<file path="src/rtl/minbd_pkg.sv">
// Shared MinBD router definitions: flit type, header field offsets and side-buffer defaults.
package minbd_pkg;

    localparam int MINBD_FLIT_W      = 64;
    localparam int SIDEBUF_DEPTH     = 4;
    localparam int SIDEBUF_STARVE_TH = 8;

    localparam int HDR_DST_LSB = 0;
    localparam int HDR_DST_W   = 8;
    localparam int HDR_SRC_LSB = 8;
    localparam int HDR_SRC_W   = 8;

    typedef logic [MINBD_FLIT_W-1:0] flit_t;

endpackage

</file>
<file path="src/rtl/minbd_sidebuf_fifo.sv">
// Side-buffer storage: first-word-fall-through FIFO with occupancy count.
module minbd_sidebuf_fifo
    import minbd_pkg::*;
#(
    parameter int FLIT_W = MINBD_FLIT_W,
    parameter int DEPTH  = SIDEBUF_DEPTH,
    localparam int PTR_W = $clog2(DEPTH),
    localparam int CNT_W = $clog2(DEPTH + 1)
) (
    input  logic              clk,
    input  logic              reset,
    input  logic              in_valid,
    input  logic [FLIT_W-1:0] in_flit,
    input  logic              grant,
    output logic              full,
    output logic              valid,
    output logic [FLIT_W-1:0] flit,
    output logic [CNT_W-1:0]  count
);

    logic [FLIT_W-1:0] mem [DEPTH];
    logic [PTR_W-1:0]  rd_ptr;
    logic [PTR_W-1:0]  wr_ptr;
    logic              wr_en;
    logic              rd_en;

    assign full  = (count == CNT_W'(DEPTH));
    assign valid = (count != '0);
    assign flit  = mem[rd_ptr];

    // Full is derived from count only, so a grant in the same cycle never frees room for the write.
    assign wr_en = in_valid & ~full;
    assign rd_en = grant & valid;

    always_ff @(posedge clk) begin
        if (wr_en) begin
            mem[wr_ptr] <= in_flit;
        end
    end

    always_ff @(posedge clk) begin
        if (!reset) begin
            rd_ptr <= '0;
            wr_ptr <= '0;
            count  <= '0;
        end else begin
            if (wr_en) wr_ptr <= wr_ptr + PTR_W'(1);
            if (rd_en) rd_ptr <= rd_ptr + PTR_W'(1);
            case ({wr_en, rd_en})
                2'b10:   count <= count + CNT_W'(1);
                2'b01:   count <= count - CNT_W'(1);
                default: count <= count;
            endcase
        end
    end

endmodule

</file>
<file path="src/rtl/minbd_side_buffer.sv">
// MinBD side buffer: holds diverted flits for re-injection and requests redirection when starved.
module minbd_side_buffer
    import minbd_pkg::*;
#(
    parameter int FLIT_W    = MINBD_FLIT_W,
    parameter int DEPTH     = SIDEBUF_DEPTH,
    parameter int STARVE_TH = SIDEBUF_STARVE_TH
) (
    input  logic                       clk,
    input  logic                       reset,
    input  logic                       buf_in_valid,
    input  logic [FLIT_W-1:0]          buf_in_flit,
    output logic                       buf_full,
    output logic                       out_valid,
    output logic [FLIT_W-1:0]          out_flit,
    input  logic                       out_grant,
    output logic                       redirect_req,
    output logic                       ovf_err,
    output logic [$clog2(DEPTH+1)-1:0] count
);

    localparam int SC_W = $clog2(STARVE_TH + 1);

    logic [SC_W-1:0] starve_cnt;
    logic [SC_W-1:0] starve_nxt;

    function automatic logic [SC_W-1:0] sat_inc(input logic [SC_W-1:0] v);
        return (v == SC_W'(STARVE_TH)) ? v : v + SC_W'(1);
    endfunction

    minbd_sidebuf_fifo #(
        .FLIT_W (FLIT_W),
        .DEPTH  (DEPTH)
    ) u_fifo (
        .clk      (clk),
        .reset    (reset),
        .in_valid (buf_in_valid),
        .in_flit  (buf_in_flit),
        .grant    (out_grant),
        .full     (buf_full),
        .valid    (out_valid),
        .flit     (out_flit),
        .count    (count)
    );

    // A cycle is starved only when a flit is waiting and the re-inject mux declines it.
    assign starve_nxt = (out_valid & ~out_grant) ? sat_inc(starve_cnt) : '0;

    always_ff @(posedge clk) begin
        if (!reset) begin
            starve_cnt   <= '0;
            redirect_req <= 1'b0;
            ovf_err      <= 1'b0;
        end else begin
            starve_cnt   <= starve_nxt;
            redirect_req <= (starve_nxt == SC_W'(STARVE_TH));
            if (buf_in_valid & buf_full) ovf_err <= 1'b1;
        end
    end

endmodule

</file>
<file path="config.mk">
export PLATFORM = asap7
export DESIGN_NAME = minbd_side_buffer
export DESIGN_NICKNAME = d
export VERILOG_FILES = /design/src/rtl/minbd_pkg.sv /design/src/rtl/minbd_sidebuf_fifo.sv /design/src/rtl/minbd_side_buffer.sv
export SDC_FILE = /design/constraint.sdc
export NUM_CORES = 1
export LEC_CHECK = 0
export BUFFER_PORTS_ARGS = -buffer_cell BUFx2_ASAP7_75t_R
export CAP_MARGIN = 20
export CORE_MARGIN = 1
export CORE_UTILIZATION = 45
export CORNER = WC
export DETAILED_ROUTE_END_ITERATION = 8
export GPL_TIMING_DRIVEN = 0
export HOLD_SLACK_MARGIN = 10.0
export MAX_ROUTING_LAYER = M5
export PLACE_DENSITY = 0.73
export REMOVE_ABC_BUFFERS = 1
export SETUP_SLACK_MARGIN = 5.0
export SLEW_MARGIN = 15
export SYNTH_ARGS = -nofsm -noshare
export SYNTH_HDL_FRONTEND = slang
export SYNTH_HIERARCHICAL = 1
export SYNTH_MINIMUM_KEEP_SIZE = 0
export SYNTH_SLANG_ARGS = --single-unit
</file>
<file path="constraint.sdc">
# times in ps, capacitances in fF
create_clock -name clk -period 580 [get_ports clk]
set_clock_uncertainty 15 [all_clocks]
set_input_delay 87 -clock clk [delete_from_list [all_inputs] [get_ports clk]]
set_output_delay 87 -clock clk [all_outputs]
set_load 2 [all_outputs]
</file>
==> impl_metrics.py, run 1 <==
metrics = {
    "placement": {
        "dpl.hpwl_mm": 2.249,
        "io_buffers": 138,
        "place_area_um2": 194.2,
        "dp.cells": 1633,
        "pre_cts_ws_ps": -15.56,
        "gp_congestion": 0.5484,
    },
    "timing": {
        "min_period_ps": 635.7,
        "setup_violations": 61,
        "relSlewSlack_pct": 24.06,
        "fin_crit_sh_pct": 109.6,
        "fmax_ghz": 1.573,
        "hold_viol": 0,
        "rsz0062_at_grt": "yes",
        "slew_viol_final": 0,
        "fin_ws_ps": -55.65,
        "tightest_slew_ps": 243.0,
    },
    "cells_and_area": {
        "fillers": 1961,
        "stdcell_count": 1888,
        "diodes": 0,
        "final_layout_size_suffix_gt1_share_pct": 35.13,
        "final_util_pct": 57.67,
        "final_cell_area_um2": 225.9,
        "regArea_um2": 79.11,
        "area_delta_synth_final_pct": 26.44,
        "multi_input_area_um2": 83.56,
        "nets": 1787,
    },
    "setup_path": {
        "crit_path_start_kind": "flop",
        "cp-end-kind": "primary output",
        "reg2regPathDepth": 4,
        "r2r_start": "u_fifo/count[0]",
        "crit_type": "reg2out",
        "crit_end": "out_flit[19]",
        "required_ps": 478,
        "rrSetupSlack_ps": 37,
        "rr_endpoint": "u_fifo/mem[1][18]",
        "worst-path-max-fanout": 7,
        "cp.arrival_ps": 534,
    },
    "yosys": {
        "yosys_warnings": 33,
        "ys_types": 29,
        "ys.flop_type": "DFFHQNx1",
        "synth_async_sr_flop_share_pct": 0,
        "ys_seq_area_share_pct": 44.24,
        "netlist_top_cells_area": "DFFHQNx1 44%, AO21x1 16%, NOR2x1 13%",
        "synthesis.area_um2": 178.6,
        "synth_area_per_cell_um2": 0.1271,
        "yosysTopAreaCellShare_pct": 44.24,
        "syn_inst": 1406,
        "ys_ff_latch": 271,
        "yosysTopAreaCell": "DFFHQNx1",
    },
    "outcome": {
        "violations": "negative setup slack",
        "status": "finished with violations",
    },
    "routing": {
        "vias": 12570,
        "dr.pass1.iters": 4,
        "vias_per_cell": 6.655,
        "drt_iter0_markers": 203,
        "route.detailed.drc": 0,
        "wl_per_cell_um": 1.956,
        "ant_nets": 0,
        "drt-total-wl_mm": 3.692,
    },
    "power": {
        "leakage_nw": 3110,
        "p_sw_w": 0.0004641,
        "combinationalPowerShare_pct": 29.5,
        "p_int_w": 0.001220,
        "clock_power_share_pct": 21.7,
        "seqPwrFrac_pct": 48.8,
        "totalPowerFinal_w": 0.001688,
        "cellPowerDensity_nw_per_um2": 7471,
        "power_switching_share_pct": 27.50,
        "peakVddDrop_mv": 2.037,
    },
    "die": {
        "num_rows": 73,
        "die-area_um2": 480.6,
        "start_util_pct": 45.61,
        "die_h_um": 21.92,
        "fp.dieW_um": 21.92,
        "ioPinCount": 139,
        "coreArea_um2": 391.7,
    },
    "grt": {
        "grt_max_degree": 66,
        "grt_pass1_vias": 11940,
        "overflow": 0,
        "track_usage_pct": 11.81,
        "grt_pass1_wl_mm": 5.737,
    },
    "cts": {
        "root_buffer": "BUFx4",
        "clk_latency_ps": 138,
        "cts_tree": "done",
        "max-clock-path-buffers": 3,
        "clock_sinks": 271,
        "numCtsBuffers": 35,
        "cts_max_level": 2,
        "path_clk_slew_ps": 23,
    },
    "hold_path": {
        "hold_class": "in2reg",
    },
    "flow_run": {
        "max_cap_violations": 0,
    },
}
==> synthesized netlist by cell type, types with 2 or more instances <==
| library cell | instances |
|---|---|
| NAND2x1 | 65 |
| BUFx5 | 2 |
| BUFx4f | 13 |
| NOR2x1 | 258 |
| OA211x2 | 69 |
| BUFx2 | 62 |
| XNOR2x2 | 2 |
| AO21x1 | 329 |
| DFFHQNx1 | 271 |
| INVx1 | 141 |
| OAI21x1 | 2 |
| AND3x1 | 9 |
| AO21x2 | 56 |
| XOR2x2 | 3 |
| BUFx6f | 22 |
| OA21x2 | 7 |
| BUFx3 | 9 |
| AOI21x1 | 64 |
| AND2x2 | 9 |
| OR3x1 | 4 |
==> layout make-up <==
| type | count | area share (%) |
|---|---|---|
| clock buffers | 59 | 3.821 |
| clock inverters | 1 | 0.03227 |
| inverters | 142 | 2.931 |
| multi-input cells | 884 | 36.99 |
| flip-flops and latches | 271 | 35.02 |
| well taps | 146 | 1.885 |
| repair buffers | 384 | 19.26 |
| repair inverters | 1 | 0.05164 |
==> routing by layer <==
layer	wire length, µm	part of all wire, %	vias up	GRT usage [%]
M7	0	0	-	-
M6	0	0	0	-
M5	122	3.3	0	2.552
M4	255	6.9	120	2.245
M3	1754	48	506	17.91
M2	1559	42	6708	21.56
M1	-	-	5231	-
==> cells by family (layout without fill, tap and decap cells) <==
logic type / count (synthesis) / after routing / share of synthesized area, %
DFF: 271 / 271 / 44.24
buffers and inverters: 251 / 587 / 9.378
and+or+nand+nor: 351 / 351 / 17.33
xor gates and xnor gates: 5 / 5 / 0.4489
AOI/OAI and AO/OA: 528 / 528 / 28.61
==> critical path: stages (launching register included) <==
cell and delay (ps):
DFFHQNx3 112, BUFx6f 39, BUFx16f 31, BUFx12f 29, BUFx12f 32, BUFx12f 30, OA211x2 47, AO21x1 38
BUFx3 32
==> layout by cell type (no fill, tap or decap), drive strengths merged <==
master,synthesis,layout
XOR2,3,3
BUF,109,443
OR2,1,1
DFFHQN,271,271
OA21,7,7
AOI22,1,1
XNOR2,2,2
OR3,4,4
AO21,385,385
OR5,1,1
NOR2,258,258
OAI21,2,2
INV,142,143
AOI21,64,64
CKINVDC,0,1
NAND2,66,66
AND2,10,10
AND4,1,1
OA211,69,69
NOR3,1,1
AND3,9,9
==> power by group through the flow <==
stage | sequential (W) | combinational, W | clock (W)
after floorplan | 0.000834 | 0.000379 | 0
after global placement | 0.000843 | 0.000453 | 0
after detailed placement | 0.000837 | 0.000458 | 0
after CTS | 0.000822 | 0.000491 | 0.000371
after global routing | 0.000833 | 0.000525 | 0.000387
final | 0.000823 | 0.000498 | 0.000366
==> per-stage QoR <==
stage / TNS, ps / hold WS, ps
2_1_floorplan: -188259 / 74.86
3_3_place_gp: -276381 / 85.43
3_5_place_dp: -233.7 / 85.97
4_1_cts: -2953 / 14.35
5_1_grt: -4085 / 10.07
6_report: -2442 / 24.76
==> worst min-delay path by stage <==
stage	from	endpoint	slack [ps]	cells past startpoint
3_3_place_gp	u_fifo/rd_ptr[0]	u_fifo/rd_ptr[0]	85	2
5_1_grt	buf_in_flit[23]	u_fifo/mem[2][23]	10	4
2_1_floorplan	reset	flop	75	1
6_report	buf_in_flit[0]	u_fifo/mem[2][0]	25	4
3_5_place_dp	u_fifo/mem[0][41]	u_fifo/mem[0][41]	86	2
4_1_cts	buf_in_flit[28]	u_fifo/mem[0][28]	14	4
==> state kept, by name (all words and copies together) (netlist names), named ones only <==
signal,cells
u_fifo/mem,256
u_fifo/wr_ptr,2
ovf_err,1
u_fifo/count,3
starve_cnt,4
u_fifo/rd_ptr,2
redirect_req,1
==> repair_timing <==
item,CTS,global route
hold buffers,133,4
setup buffers,26,16
gates cloned,19,5
resized for setup,136,83
setup endpoints to repair,85,64
endpoints found under the hold margin,266,8
pin swaps,30,27
Power figures use the tool's default switching activity.
==> inputs of run 2 (changes only) <==
--- a/config.mk
+++ b/config.mk
@@ -11,7 +11,6 @@
 export CORE_UTILIZATION = 45
 export CORNER = WC
 export DETAILED_ROUTE_END_ITERATION = 8
-export GPL_TIMING_DRIVEN = 0
 export HOLD_SLACK_MARGIN = 10.0
 export MAX_ROUTING_LAYER = M5
 export PLACE_DENSITY = 0.73
==> impl_metrics.py, run 2 (same netlist as run 1, synthesis figures left out) <==
metrics = {
    "grt": {
        "top_usage_layer": "M2",
        "grt_pass1_wl_mm": 5.506,
        "track_usage_pct": 11.25,
        "overflow": 0,
        "grt_max_degree": 66,
        "grt_pass1_vias": 11570,
        "grt_use_m4_pct": 2.132,
        "gr-usage-m3_pct": 17.33,
        "use_m2_pct": 20.11,
    },
    "routing": {
        "ant_nets": 0,
        "route.detailed.drc": 0,
        "vias": 12380,
        "drt_iter0_markers": 249,
        "wirelength_m2_mm": 1.459,
        "vias_per_cell": 6.770,
        "drt-total-wl_mm": 3.482,
        "dr.pass1.iters": 4,
        "dr_wl_m4_um": 263,
        "wl_per_cell_um": 1.904,
        "wl_m3_mm": 1.639,
    },
    "power": {
        "peakVddDrop_mv": 2.212,
        "combinationalPowerShare_pct": 28.4,
        "cellPowerDensity_nw_per_um2": 7900,
        "leakage_nw": 2506,
        "power_switching_share_pct": 27.58,
        "p_sw_w": 0.0004545,
        "seqPwrFrac_pct": 49.9,
        "p_int_w": 0.001191,
        "clock_power_share_pct": 21.7,
        "totalPowerFinal_w": 0.001648,
    },
    "setup_path": {
        "reg2regPathDepth": 5,
        "cp.arrival_ps": 484,
        "path_buf_inv": 3,
        "crit_path_start_kind": "flop",
        "cp_slowest_cell": "DFFHQNx3",
        "crit_type": "reg2out",
        "required_ps": 478,
        "crit_chain": "BUFx6f > BUFx16f > OA211x2 > AO21x1 > BUFx3",
        "crit_path_max_incr_delay_ps": 126,
        "path_delay_family": "flip-flops",
        "worst-path-max-fanout": 25,
        "r2r_start": "u_fifo/count[0]",
        "rr_endpoint": "u_fifo/mem[2][12]",
        "rrSetupSlack_ps": 87,
        "cp-end-kind": "primary output",
    },
    "cts": {
        "cts_max_level": 2,
        "clock_sinks": 271,
        "clk_latency_ps": 140,
        "cts_tree": "done",
        "numCtsBuffers": 36,
        "root_buffer": "BUFx4",
        "path_clk_slew_ps": 22,
        "max-clock-path-buffers": 3,
    },
    "hold_path": {
        "hp-start": "buf_in_flit[9]",
        "hold-path-endpoint": "u_fifo/mem[3][9]",
        "hold_depth": 4,
        "hold_class": "in2reg",
    },
    "die": {
        "num_rows": 73,
        "fp.dieW_um": 21.92,
        "start_util_pct": 45.61,
        "ioPinCount": 139,
        "die-area_um2": 480.6,
        "die_h_um": 21.92,
        "coreArea_um2": 391.7,
    },
    "cells_and_area": {
        "diodes": 0,
        "largest_reg_flops": 256,
        "mostFrequentLayoutCell": "AO21x1",
        "reg_top3": "u_fifo/mem (256), starve_cnt (4), u_fifo/count (3)",
        "final_layout_size_suffix_gt1_share_pct": 32.20,
        "final_cell_area_um2": 208.6,
        "regMostFlops": "u_fifo/mem",
        "stdcell_count": 1829,
        "nets": 1727,
        "final_cell_mix": "329 x AO21x1, 268 x DFFHQNx1, 260 x BUFx2",
        "area_delta_synth_final_pct": 16.77,
    },
    "timing": {
        "setup_violations": 35,
        "relSlewSlack_pct": 22.64,
        "fin_ws_ps": -6.362,
        "rsz0062_at_grt": "yes",
        "hold_viol": 0,
        "fmax_ghz": 1.705,
        "fin_crit_sh_pct": 101.1,
        "slew_viol_final": 0,
        "tightest_slew_ps": 247.5,
        "min_period_ps": 586.4,
    },
    "flow_run": {
        "max_cap_violations": 0,
    },
    "placement": {
        "place_area_um2": 186.6,
        "pre_cts_ws_ps": 98.04,
        "dpl.hpwl_mm": 2.085,
        "gp_congestion": 0.5626,
        "io_buffers": 138,
        "dp.cells": 1623,
    },
    "outcome": {
        "violations": "negative setup slack",
        "status": "finished with violations",
    },
}
## run 2: routing by layer
metal	part of all wire, %	up-vias
M7	0	-
M6	0	0
M5	3.4	0
M4	7.6	117
M3	47	574
M2	42	6579
M1	-	5112
## run 2: tightest hold or removal path, cell delays in order
cell	delay [ps]
BUFx2	23
BUFx2	26
BUFx2	31
AO21x1	32
## run 2: what timing repair did
| action | in CTS | in global routing |
|---|---|---|
| resized for setup | 53 | 44 |
| cloned | 1 | 4 |
| endpoints found under the hold margin | 266 | 4 |
| hold buffers | 133 | 3 |
| setup endpoints to repair | 64 | 64 |
| pin swaps | 3 | 7 |
| setup buffers | 3 | 0 |
## run 2: power by group through the flow
stage	Clock, W	Sequential [W]	Combinational [W]
2_1_floorplan	0	0.000834	0.000379
3_3_place_gp	0	0.000835	0.000441
3_5_place_dp	0	0.000836	0.000445
4_1_cts	0.000362	0.000822	0.000464
5_1_grt	0.000378	0.000833	0.000496
6_report	0.000357	0.000822	0.000469
## run 2: through the flow
stage / hold slack (ps) / utilization, % / TNS (ps)
floorplan: 74.86 / - / -188259
global placement: 85.28 / 47.64 / 0
detailed placement: 86.08 / 47.64 / 0
CTS: 14.55 / 52.75 / -403.7
global route: 10.90 / 53.26 / -1474
finish: 23.76 / 53.26 / -110.0
## run 2: final cells by class
type	count	area, µm²
clock inverter	1	0.07290
tap	146	4.257
clock buffer	61	8.427
fill	1960	183.1
sequential	271	79.11
timing repair buffer	324	27.51
inverter	142	6.299
multi-input combinational	884	82.92
## run 2: worst max-delay path by stage
| stage | startpoint | end | slack [ps] | cells after the start |
|---|---|---|---|---|
| 4_1_cts | flop | out_flit[31] | -13 | 5 |
| 3_3_place_gp | u_fifo/count[0] | u_fifo/mem[2][62] | 95 | 5 |
| 2_1_floorplan | flop | out_flit[0] | -1175 | 2 |
| 3_5_place_dp | u_fifo/count[0] | u_fifo/mem[2][3] | 98 | 5 |
| 5_1_grt | flop | out_flit[15] | -31 | 6 |
| 6_report | flop | out_flit[18] | -6 | 5 |
==> inputs of run 3 (changes only) <==
--- a/config.mk
+++ b/config.mk
@@ -7,7 +7,6 @@
 export LEC_CHECK = 0
 export BUFFER_PORTS_ARGS = -buffer_cell BUFx2_ASAP7_75t_R
 export CAP_MARGIN = 20
-export CORE_MARGIN = 1
 export CORE_UTILIZATION = 45
 export CORNER = WC
 export DETAILED_ROUTE_END_ITERATION = 8
@@ -19,6 +18,4 @@
 export SLEW_MARGIN = 15
 export SYNTH_ARGS = -nofsm -noshare
 export SYNTH_HDL_FRONTEND = slang
-export SYNTH_HIERARCHICAL = 1
-export SYNTH_MINIMUM_KEEP_SIZE = 0
 export SYNTH_SLANG_ARGS = --single-unit
==> impl_metrics.py, run 3 <==
metrics = {
    "outcome": {
        "status": "finished with violations",
        "violations": "negative setup slack",
    },
    "yosys": {
        "ys_ff_latch": 271,
        "yosysTopAreaCellShare_pct": 44.57,
        "netlist_top_cells_area": "DFFHQNx1 45%, AO21x1 19%, NOR2x1 13%",
        "synthesis.area_um2": 177.3,
        "yosysTopAreaCell": "DFFHQNx1",
        "syn_inst": 1406,
        "ys_seq_area_share_pct": 44.57,
        "synth_area_per_cell_um2": 0.1261,
        "yosysMostFrequentCell": "AO21x1",
        "ys_types": 25,
        "synth_commonest_cells": "386 x AO21x1, 271 x DFFHQNx1, 260 x NOR2x1",
        "ys.flop_type": "DFFHQNx1",
        "yosys_warnings": 1,
        "synth_async_sr_flop_share_pct": 0,
    },
    "grt": {
        "grt_pass1_vias": 11770,
        "grt_max_degree": 67,
        "grt_pass1_wl_mm": 5.711,
        "overflow": 0,
        "track_usage_pct": 11.64,
    },
    "cts": {
        "clk_latency_ps": 136,
        "clock_sinks": 271,
        "cts_tree": "done",
        "numCtsBuffers": 35,
        "root_buffer": "BUFx4",
        "max-clock-path-buffers": 3,
        "path_clk_slew_ps": 22,
        "cts_max_level": 2,
    },
    "power": {
        "peakVddDrop_mv": 2.031,
        "power_switching_share_pct": 28.34,
        "p_int_w": 0.001114,
        "cellPowerDensity_nw_per_um2": 7516,
        "totalPowerFinal_w": 0.001557,
        "seqPwrFrac_pct": 48.9,
        "clock_power_share_pct": 21.7,
        "combinationalPowerShare_pct": 29.3,
        "leakage_nw": 2486,
        "p_sw_w": 0.0004413,
    },
    "timing": {
        "fin_ws_ps": -11.86,
        "fmax_ghz": 1.690,
        "fin_crit_sh_pct": 102.0,
        "min_period_ps": 591.9,
        "slew_viol_final": 0,
        "relSlewSlack_pct": 28.78,
        "rsz0062_at_grt": "yes",
        "tightest_slew_ps": 227.9,
        "hold_viol": 0,
        "setup_violations": 50,
    },
    "routing": {
        "vias": 12340,
        "drt-total-wl_mm": 3.500,
        "route.detailed.drc": 0,
        "ant_nets": 0,
        "vias_per_cell": 6.786,
        "drt_iter0_markers": 178,
        "wl_per_cell_um": 1.925,
        "dr.pass1.iters": 4,
    },
    "hold_path": {
        "hold-path-endpoint": "u_fifo.mem[3][50]",
        "hp-start": "buf_in_flit[50]",
        "hold_depth": 4,
        "hold_class": "in2reg",
    },
    "placement": {
        "pre_cts_ws_ps": 103.8,
        "place_area_um2": 185.2,
        "gp_congestion": 0.5768,
        "io_buffers": 138,
        "dpl.hpwl_mm": 2.076,
    },
    "die": {
        "die-area_um2": 477.4,
        "ioPinCount": 139,
        "die_h_um": 21.85,
        "coreArea_um2": 390.6,
        "num_rows": 73,
        "start_util_pct": 45.40,
        "fp.dieW_um": 21.85,
    },
    "cells_and_area": {
        "final_cell_mix": "386 x AO21x1, 268 x DFFHQNx1, 260 x NOR2x1",
        "nets": 1718,
        "mostFrequentLayoutCell": "AO21x1",
        "reg_top3": "u_fifo.mem (256), starve_cnt (4), u_fifo.count (3)",
        "area_delta_synth_final_pct": 16.85,
        "diodes": 0,
        "final_cell_area_um2": 207.2,
        "largest_reg_flops": 256,
        "regMostFlops": "u_fifo.mem",
        "final_layout_size_suffix_gt1_share_pct": 28.17,
    },
    "setup_path": {
        "cp.arrival_ps": 490,
        "worst-path-max-fanout": 31,
        "crit_path_frequent_cell": "BUFx12f",
        "rrSetupSlack_ps": 114,
        "rr_endpoint": "u_fifo.mem[3][0]",
        "cp_slowest_cell": "DFFHQNx3",
        "crit_path_max_incr_delay_ps": 129,
        "r2r_start": "u_fifo.count[0]",
        "crit_type": "reg2out",
        "crit_chain": "BUFx12f > BUFx12f > OA211x2 > AO21x1 > BUFx3",
        "cp-end-kind": "primary output",
        "required_ps": 478,
        "reg2regPathDepth": 5,
        "crit_path_start_kind": "flop",
    },
    "flow_run": {
        "max_cap_violations": 0,
    },
}
==> run 3: repair_timing <==
action / CTS / global route
endpoints found under the hold margin: 266 / 0
setup buffers: 8 / 0
endpoints found under the setup margin: 64 / 64
hold buffers: 133 / 0
gates cloned: 5 / 1
pin swaps: 12 / 6
resized for setup: 80 / 33
==> run 3: worst max-delay path: cells and delay by family, from the launching register on <==
kind	cells	cell delay [ps]
AOI/OAI and AO/OA	2	90
DFF	1	129
buffers and inverters	3	116
==> run 3: power groups by stage <==
stage / clock (W) / combinational (W) / sequential (W)
2_1_floorplan: 0 / 0.000359 / 0.000779
6_report: 0.000338 / 0.000457 / 0.000762
3_5_place_dp: 0 / 0.000430 / 0.000776
4_1_cts: 0.000344 / 0.000455 / 0.000763
5_1_grt: 0.000360 / 0.000485 / 0.000771
3_3_place_gp: 0 / 0.000426 / 0.000775
==> run 3: cell families (layout without fill, tap and decap cells) <==
| group | Yosys count | count (layout) | share of synthesized area (%) |
|---|---|---|---|
| buffers and inverters | 252 | 518 | 9.209 |
| DFF | 271 | 271 | 44.57 |
| AOI/OAI and AO/OA | 528 | 528 | 28.35 |
| xor gates and xnor gates | 5 | 5 | 0.4522 |
| and+or+nand+nor | 350 | 350 | 17.42 |
==> run 3: worst max-delay path by stage <==
stage               cells after the start            to  from  slack, ps
floorplan                               2   out_flit[0]  flop      -1175
global placement                        6  out_flit[35]  flop        103
detailed placement                      6  out_flit[35]  flop        104
CTS                                     6  out_flit[14]  flop        -15
global route                            5  out_flit[59]  flop        -30
finish                                  5  out_flit[30]  flop        -12
==> run 3: per-stage QoR <==
step           TNS [ps]  utilization (%)  instances  hold slack [ps]
4_1_cts          -595.8            52.91       1818            19.04
3_5_place_dp          0            47.41       1613            89.60
5_1_grt           -1541            53.04       1818            16.18
2_1_floorplan   -186122                -       1295            74.86
3_3_place_gp          0            47.41       1613            88.90
6_report         -247.8            53.04       1818            27.22
==> run 3: area by class of cell <==
type	count	area [µm²]
Multi-Input combinational cell	883	81.97
Fill cell	2026	183.4
Sequential cell	271	79.11
Tap cell	146	4.257
Clock buffer	57	7.757
Clock inverter	2	0.1458
Inverter	141	6.240
Timing Repair Buffer	318	27.72
==> run 3: layer usage <==
layer | wire (µm) | global-route usage, % | share of wire (%) | vias up
M1 | - | - | - | 5087
M2 | 1463 | 21.44 | 42 | 6577
M3 | 1635 | 17.81 | 47 | 555
M4 | 296 | 2.309 | 8.5 | 118
M5 | 105 | 1.970 | 3.0 | 0
M6 | 0 | - | 0 | 0
M7 | 0 | - | 0 | -
